`src/rtl/nn_bus_arbiter_if.sv`:
```
// nn_bus_arbiter_if: requester-side handshake and AHB-lite bus signals of the
// NN calculator arbiter, bundled so the arbiter and its environment share one
// definition. The slave modport is the arbiter's view; master is the view of
// the requesters plus the bus slave that surround it.
interface nn_bus_arbiter_if #(
    parameter int unsigned NUM_MASTERS = 3,
    parameter int unsigned ADDR_W      = 32,
    parameter int unsigned DATA_W      = 32
);
    localparam int unsigned IDX_W = $clog2(NUM_MASTERS);

    // requester side
    logic [NUM_MASTERS-1:0]        m_req;
    logic [NUM_MASTERS*ADDR_W-1:0] m_addr;
    logic [NUM_MASTERS-1:0]        m_write;
    logic [NUM_MASTERS*DATA_W-1:0] m_wdata;
    logic [NUM_MASTERS-1:0]        m_gnt;
    logic [NUM_MASTERS-1:0]        m_done;
    logic [DATA_W-1:0]             m_rdata;
    logic                          m_err;
    logic [IDX_W-1:0]              hmaster;

    // shared bus side
    logic [ADDR_W-1:0]             HADDR;
    logic                          HWRITE;
    logic [1:0]                    HTRANS;
    logic [DATA_W-1:0]             HWDATA;
    logic                          HREADY;
    logic [DATA_W-1:0]             HRDATA;
    logic                          HRESP;

    modport slave (
        input  m_req, m_addr, m_write, m_wdata, HREADY, HRDATA, HRESP,
        output m_gnt, m_done, m_rdata, m_err, hmaster,
               HADDR, HWRITE, HTRANS, HWDATA
    );

    modport master (
        output m_req, m_addr, m_write, m_wdata, HREADY, HRDATA, HRESP,
        input  m_gnt, m_done, m_rdata, m_err, hmaster,
               HADDR, HWRITE, HTRANS, HWDATA
    );
endinterface

```
`src/rtl/nn_bus_arbiter.sv`:
```
// nn_bus_arbiter: round-robin arbiter serialising single transfers from
// NUM_MASTERS requesters onto the NN calculator's AHB-lite slave bus.
// Each transfer is a registered grant, one address phase and one data phase
// that may be stretched by HREADY. Completion is signalled by a one-cycle
// m_done pulse carrying m_rdata/m_err back to the winner.
// Optional build macro NN_ARB_TIMEOUT_EN: aborts a data phase with m_err = 1
// after TIMEOUT wait-state cycles; without it the data phase waits forever.
module nn_bus_arbiter #(
    parameter int unsigned NUM_MASTERS = 3,
    parameter int unsigned ADDR_W      = 32,
    parameter int unsigned DATA_W      = 32,
    parameter int unsigned TIMEOUT     = 15
) (
    input  logic               HCLK,
    input  logic               HRESETn,
    nn_bus_arbiter_if.slave    bus
);
    localparam int unsigned IDX_W = $clog2(NUM_MASTERS);
    localparam logic [NUM_MASTERS-1:0] ONE_HOT0 = {{(NUM_MASTERS-1){1'b0}}, 1'b1};
    localparam logic [IDX_W-1:0]       LAST_RST = IDX_W'(NUM_MASTERS - 1);

    typedef enum logic [1:0] {
        S_IDLE = 2'd0,
        S_ADDR = 2'd1,
        S_DATA = 2'd2
    } state_t;

    state_t                 r_state;
    state_t                 w_state_nxt;
    logic [IDX_W-1:0]       r_last_grant;
    logic [IDX_W-1:0]       r_owner;
    logic [ADDR_W-1:0]      r_addr;
    logic                   r_write;
    logic [DATA_W-1:0]      r_wdata;
    logic [NUM_MASTERS-1:0] r_gnt;
    logic [NUM_MASTERS-1:0] r_done;
    logic [DATA_W-1:0]      r_rdata;
    logic                   r_err;

    logic                   w_found;
    logic [IDX_W-1:0]       w_winner;
    logic                   w_capture;
    logic                   w_complete;
    logic                   w_abort;
    logic                   w_timeout;

`ifdef NN_ARB_TIMEOUT_EN
    localparam int unsigned CNT_W = $clog2(TIMEOUT + 1);
    logic [CNT_W-1:0] r_wait_cnt;

    // wait-state counter: zero outside DATA, counts DATA cycles with HREADY low
    always_ff @(posedge HCLK or negedge HRESETn) begin
        if (!HRESETn) begin
            r_wait_cnt <= '0;
        end else if (r_state != S_DATA) begin
            r_wait_cnt <= '0;
        end else if (!bus.HREADY) begin
            r_wait_cnt <= r_wait_cnt + CNT_W'(1);
        end
    end

    // the TIMEOUT-th consecutive wait cycle ends the transfer on its edge
    assign w_timeout = (r_wait_cnt == CNT_W'(TIMEOUT - 1));
`else
    assign w_timeout = 1'b0;
`endif

    // round-robin search: first requester after the last winner, wrapping
    always_comb begin
        int unsigned      v_idx;
        logic [IDX_W-1:0] v_sel;
        w_found  = 1'b0;
        w_winner = '0;
        v_idx    = 0;
        v_sel    = '0;
        for (int unsigned off = 1; off <= NUM_MASTERS; off++) begin
            v_idx = 32'(r_last_grant) + off;
            if (v_idx >= NUM_MASTERS) begin
                v_idx = v_idx - NUM_MASTERS;
            end
            v_sel = v_idx[IDX_W-1:0];
            if (!w_found && bus.m_req[v_sel]) begin
                w_found  = 1'b1;
                w_winner = v_sel;
            end
        end
    end

    // next-state and transfer-event decode
    always_comb begin
        w_state_nxt = r_state;
        w_capture   = 1'b0;
        w_complete  = 1'b0;
        w_abort     = 1'b0;
        case (r_state)
            S_IDLE: begin
                if (w_found) begin
                    w_capture   = 1'b1;
                    w_state_nxt = S_ADDR;
                end
            end
            S_ADDR: begin
                w_state_nxt = S_DATA;
            end
            S_DATA: begin
                if (bus.HREADY) begin
                    w_complete  = 1'b1;
                    w_state_nxt = S_IDLE;
                end else if (w_timeout) begin
                    w_complete  = 1'b1;
                    w_abort     = 1'b1;
                    w_state_nxt = S_IDLE;
                end
            end
            default: begin
                w_state_nxt = S_IDLE;
            end
        endcase
    end

    // state register
    always_ff @(posedge HCLK or negedge HRESETn) begin
        if (!HRESETn) begin
            r_state <= S_IDLE;
        end else begin
            r_state <= w_state_nxt;
        end
    end

    // captured transfer, one-cycle grant/done pulses and returned status
    always_ff @(posedge HCLK or negedge HRESETn) begin
        if (!HRESETn) begin
            r_last_grant <= LAST_RST;
            r_owner      <= '0;
            r_addr       <= '0;
            r_write      <= 1'b0;
            r_wdata      <= '0;
            r_gnt        <= '0;
            r_done       <= '0;
            r_rdata      <= '0;
            r_err        <= 1'b0;
        end else begin
            r_gnt  <= '0;
            r_done <= '0;
            if (w_capture) begin
                r_addr  <= bus.m_addr[w_winner*ADDR_W +: ADDR_W];
                r_write <= bus.m_write[w_winner];
                r_wdata <= bus.m_wdata[w_winner*DATA_W +: DATA_W];
                r_owner <= w_winner;
                r_gnt   <= ONE_HOT0 << w_winner;
            end
            if (w_complete) begin
                r_done       <= ONE_HOT0 << r_owner;
                r_rdata      <= (w_abort || r_write) ? '0 : bus.HRDATA;
                r_err        <= w_abort | bus.HRESP;
                r_last_grant <= r_owner;
            end
        end
    end

    assign bus.m_gnt   = r_gnt;
    assign bus.m_done  = r_done;
    assign bus.m_rdata = r_rdata;
    assign bus.m_err   = r_err;
    assign bus.hmaster = r_owner;
    assign bus.HADDR   = r_addr;
    assign bus.HWRITE  = r_write;
    assign bus.HWDATA  = r_wdata;
    assign bus.HTRANS  = (r_state == S_ADDR) ? 2'b10 : 2'b00;
endmodule

```
`src/flat_wrapper.sv`:
```
// flat-port wrapper written by rule: the top's interface ports become plain ports
module nn_bus_arbiter_flat 
#(
    parameter int unsigned NUM_MASTERS = 3,
    parameter int unsigned ADDR_W      = 32,
    parameter int unsigned DATA_W      = 32,
    parameter int unsigned TIMEOUT     = 15
)
  (HCLK, HRESETn, bus_m_req, bus_m_addr, bus_m_write, bus_m_wdata, bus_HREADY, bus_HRDATA, bus_HRESP, bus_m_gnt, bus_m_done, bus_m_rdata, bus_m_err, bus_hmaster, bus_HADDR, bus_HWRITE, bus_HTRANS, bus_HWDATA);
  nn_bus_arbiter_if #(.NUM_MASTERS(NUM_MASTERS), .ADDR_W(ADDR_W), .DATA_W(DATA_W)) bus_i ();
  input  logic HCLK;
  input  logic HRESETn;
  input wire logic [$bits(bus_i.m_req)-1:0] bus_m_req;
  input wire logic [$bits(bus_i.m_addr)-1:0] bus_m_addr;
  input wire logic [$bits(bus_i.m_write)-1:0] bus_m_write;
  input wire logic [$bits(bus_i.m_wdata)-1:0] bus_m_wdata;
  input wire logic [$bits(bus_i.HREADY)-1:0] bus_HREADY;
  input wire logic [$bits(bus_i.HRDATA)-1:0] bus_HRDATA;
  input wire logic [$bits(bus_i.HRESP)-1:0] bus_HRESP;
  output wire logic [$bits(bus_i.m_gnt)-1:0] bus_m_gnt;
  output wire logic [$bits(bus_i.m_done)-1:0] bus_m_done;
  output wire logic [$bits(bus_i.m_rdata)-1:0] bus_m_rdata;
  output wire logic [$bits(bus_i.m_err)-1:0] bus_m_err;
  output wire logic [$bits(bus_i.hmaster)-1:0] bus_hmaster;
  output wire logic [$bits(bus_i.HADDR)-1:0] bus_HADDR;
  output wire logic [$bits(bus_i.HWRITE)-1:0] bus_HWRITE;
  output wire logic [$bits(bus_i.HTRANS)-1:0] bus_HTRANS;
  output wire logic [$bits(bus_i.HWDATA)-1:0] bus_HWDATA;
  assign bus_i.m_req = bus_m_req;
  assign bus_i.m_addr = bus_m_addr;
  assign bus_i.m_write = bus_m_write;
  assign bus_i.m_wdata = bus_m_wdata;
  assign bus_i.HREADY = bus_HREADY;
  assign bus_i.HRDATA = bus_HRDATA;
  assign bus_i.HRESP = bus_HRESP;
  assign bus_m_gnt = bus_i.m_gnt;
  assign bus_m_done = bus_i.m_done;
  assign bus_m_rdata = bus_i.m_rdata;
  assign bus_m_err = bus_i.m_err;
  assign bus_hmaster = bus_i.hmaster;
  assign bus_HADDR = bus_i.HADDR;
  assign bus_HWRITE = bus_i.HWRITE;
  assign bus_HTRANS = bus_i.HTRANS;
  assign bus_HWDATA = bus_i.HWDATA;
  nn_bus_arbiter #(.NUM_MASTERS(NUM_MASTERS), .ADDR_W(ADDR_W), .DATA_W(DATA_W), .TIMEOUT(TIMEOUT)) u_core (.HCLK(HCLK), .HRESETn(HRESETn), .bus(bus_i));
endmodule
```
`config.mk`:
```
export PLATFORM = ihp-sg13g2
export DESIGN_NAME = nn_bus_arbiter_flat
export DESIGN_NICKNAME = d
export VERILOG_FILES = /design/src/rtl/nn_bus_arbiter_if.sv /design/src/rtl/nn_bus_arbiter.sv /design/src/flat_wrapper.sv
export SDC_FILE = /design/constraint.sdc
export NUM_CORES = 1
export LEC_CHECK = 0
export BUFFER_PORTS_ARGS = -buffer_cell sg13g2_buf_4
export CORE_AREA = 18 18 217 220
export CTS_BUF_LIST = sg13g2_buf_8
export CTS_CLUSTER_DIAMETER = 80
export CTS_CLUSTER_SIZE = 4
export DETAILED_ROUTE_END_ITERATION = 10
export DIE_AREA = 0 0 235 238
export PLACE_DENSITY_LB_ADDON = 0.08
export SLEW_MARGIN = 5
export SYNTH_ARGS = -nofsm -noshare
export SYNTH_HDL_FRONTEND = slang
export SYNTH_SLANG_ARGS = --single-unit
```
`constraint.sdc`:
```
create_clock -name HCLK -period 1.7 [get_ports HCLK]
set_input_delay 0.17 -clock HCLK [delete_from_list [all_inputs] [get_ports HCLK]]
set_output_delay 0.17 -clock HCLK [all_outputs]
set_load 0.005 [all_outputs]
```
==> flow_summary.ini <==
[global_route]
grt_pass1_wl_mm = 49.6
use_metal3 = 0.142
grt_max_degree = 17
grt_antenna_before_repair = 0
use_metal2 = 0.181
grt_util_all_layers = 0.0800
grt_pass1_vias = 6307
use_metal4 = 0
grt.busiest_layer = Metal2
grt_overflow = 0

[clock_tree]
htreeDepth = 4
path_clk_slew_ns = 0.03
cts_setup_buffers = 0
cts_hold_buf = 0
cts_root_buf = buf_8
cts_resized = 0
clock-sinks = 110
cts_buffers = 17
cts_tree = built
ctsLongestPathBuffers = 2
clock_latency_ns = 0.24

[cells_and_area]
stdcell_count = 971
drive_above_1_share = 0.388
mostFrequentLayoutCells = buf_4 (346), a22oi_1 (130), dfrbpq_1 (110), o21ai_1 (100), buf_1 (90)
area_growth_pct = 58.2
final_common_cell = buf_4
fillCellCount = 2547
fin_nets = 1205
diodes = 0
fin_util = 0.387

[pwr]
powerDensity_nw_per_um2 = 716
seqPwrFrac = 0.506
clkPwrFrac = 0.127
power.leakage_nw = 1650
power_frac_comb = 0.368
max-vdd-ir-drop_mv = 11.7
total_power_mw = 11.0
power.switching_mw = 3.01
swShare = 0.273
p_int_mw = 8.02

[worst_hold_path]
hp-start = bus_HRDATA[13]
hold_path_class = input pin to flop

[sta]
period_share = 0.831
post-route-min-period_ns = 1.41
drv_fanout = 1
rsz0062_at_grt = false
fmax_ghz = 0.708
finalMaxSlewViolations = 0
fin_setup_tns_ns = 0
hold_viol = 0
maxSlewHeadroom = 0.876
finalSetupViolCount = 0
tightestPinTransition_ns = 0.311
clock_skew_ns = 0.00325

[synth]
ys_ff_latch = 110
synthesis.area_sq_um = 9740
syn_nets = 798
yosysWarnings = 1
avgSynthCellArea_sq_um = 17.3
ys_types = 24
ys_seq_area_frac = 0.554
syn_inst = 564

[floorplan]
taps = 0
ios = 342
die_h_um = 238
die_x_um = 235
start_util = 0.245
num_rows = 53
core_sq_um = 39800
dieArea_sq_um = 55900

[route]
antenna_left = 0
drt-initial-drc-count = 258
drc = 0
drt-pass1-iter-count = 4
dr_total_vias = 5595
wl_mm = 34.3
wire_per_inst_um = 35.3
vias_per_cell = 5.76

[setup_path]
cp-start-kind = flop
crit_start = u_core.r_last_grant[0]$_DFFE_PN0P_
crit_path_end_kind = flop
crit_type = flop to flop
critPathMaxFanout = 8
crit_arrival_ns = 1.52
r2r_start = u_core.r_last_grant[0]$_DFFE_PN0P_
critPathRequiredTime_ns = 1.81

[place]
place_inst = 952
portBuffers = 340
dp_hpwl_mm = 29.0
globalplace.congestion = 0.609

[outcome]
violations = fanout limit
status = finished with violations

[flow_run]
max_cap_violations = 0
==> critical path, stage by stage, from the launching register on <==
cell      delay [ns]
dfrbpq_1        0.24
o21ai_1         0.08
or2_1           0.11
and4_1          0.30
buf_2           0.20
buf_1           0.19
a22oi_1         0.11
o21ai_1         0.05
==> layer usage <==
| layer | part of all wire | wire (um) |
|---|---|---|
| Metal2 | 0.50 | 17100 |
| Metal3 | 0.49 | 16900 |
| Metal4 | 0.0088 | 300 |
| Metal5 | 0 | 0 |
==> worst paths after layout <==
check / end / slack (ns) / cells after the start
min in group asynchronous: u_core.bus.HWDATA[31]$_DFFE_PN0P_ / 0.16 / 1
max reg2reg: u_core.bus.HWDATA[13]$_DFFE_PN0P_ / 0.29 / 7
max: u_core.bus.HWDATA[13]$_DFFE_PN0P_ / 0.29 / 7
min reg2reg: u_core.bus.m_rdata[21]$_DFFE_PN0P_ / 0.29 / 2
max in group asynchronous: u_core.bus.m_rdata[2]$_DFFE_PN0P_ / 1.01 / 3
min: u_core.bus.m_rdata[13]$_DFFE_PN0P_ / 0.10 / 3
==> cells in the mapped netlist <==
| master | instances | area share |
|---|---|---|
| a22oi_1 | 130 | 0.14 |
| dfrbpq_1 | 110 | 0.55 |
| o21ai_1 | 100 | 0.093 |
| and2_1 | 67 | 0.062 |
| nand2_1 | 34 | 0.025 |
| nand2b_1 | 34 | 0.032 |
| buf_1 | 26 | 0.019 |
| buf_2 | 23 | 0.021 |
| buf_4 | 9 | 0.013 |
| inv_1 | 5 | 0.0028 |
| a21o_1 | 3 | 0.0039 |
| nor2_1 | 3 | 0.0022 |
| nor3_1 | 3 | 0.0028 |
| or2_1 | 3 | 0.0028 |
| buf_8 | 2 | 0.0048 |
| mux2_1 | 2 | 0.0037 |
| nand3b_1 | 2 | 0.0026 |
| nor2b_1 | 2 | 0.0019 |
| a21oi_1 | 1 | 0.00093 |
| and4_1 | 1 | 0.0015 |
| nand2_2 | 1 | 0.0011 |
| nand4_1 | 1 | 0.0011 |
| nor2b_2 | 1 | 0.0013 |
| tielo | 1 | 0.00075 |
==> state kept, by name, indices dropped and copies added (netlist names) <==
register / count
u_core.bus.HADDR: 32
u_core.bus.HWDATA: 32
u_core.bus.HWRITE: 1
u_core.bus.hmaster: 2
u_core.bus.m_done: 3
u_core.bus.m_err: 1
u_core.bus.m_gnt: 3
u_core.bus.m_rdata: 32
u_core.r_last_grant: 2
u_core.r_state: 2
==> power by group through the flow <==
stage | combinational [mW] | sequential, mW | clock (mW)
after CTS | 4.13 | 5.59 | 1.45
final | 4.06 | 5.58 | 1.40
after detailed placement | 4.14 | 5.61 | 0
after global routing | 4.48 | 5.68 | 1.53
after floorplan | 1.76 | 5.48 | 0
after global placement | 4.08 | 5.61 | 0
==> cell families after synthesis <==
kind of cell           synth area share
AO/OA/AOI/OAI                     0.243
AND/OR/NAND/NOR                   0.137
flip-flops                        0.554
buffers and inverters            0.0619
multiplexers                    0.00373
other                          0.000746
==> layout make-up <==
| type | instances | area [sq um] | area share |
|---|---|---|---|
| multi-input combinational | 388 | 3740 | 0.243 |
| sequential | 110 | 5390 | 0.350 |
| clock inverter | 2 | 10.9 | 0.000707 |
| timing repair buffer | 448 | 5830 | 0.378 |
| clock buffer | 17 | 401 | 0.0260 |
| inverter | 5 | 27.2 | 0.00177 |
| tie | 1 | 7.26 | 0.000471 |
==> through the flow <==
stage / setup slack (ns) / area (sq um) / hold WS (ns)
after floorplan: 0.727 / 9740 / 0.267
after global placement: 0.229 / 15000 / 0.276
after detailed placement: 0.208 / 15000 / 0.280
after CTS: 0.197 / 15400 / 0.0798
after global routing: 0.0546 / 15400 / 0.0699
final: 0.287 / 15400 / 0.101
(Power assumes the default switching activity.)
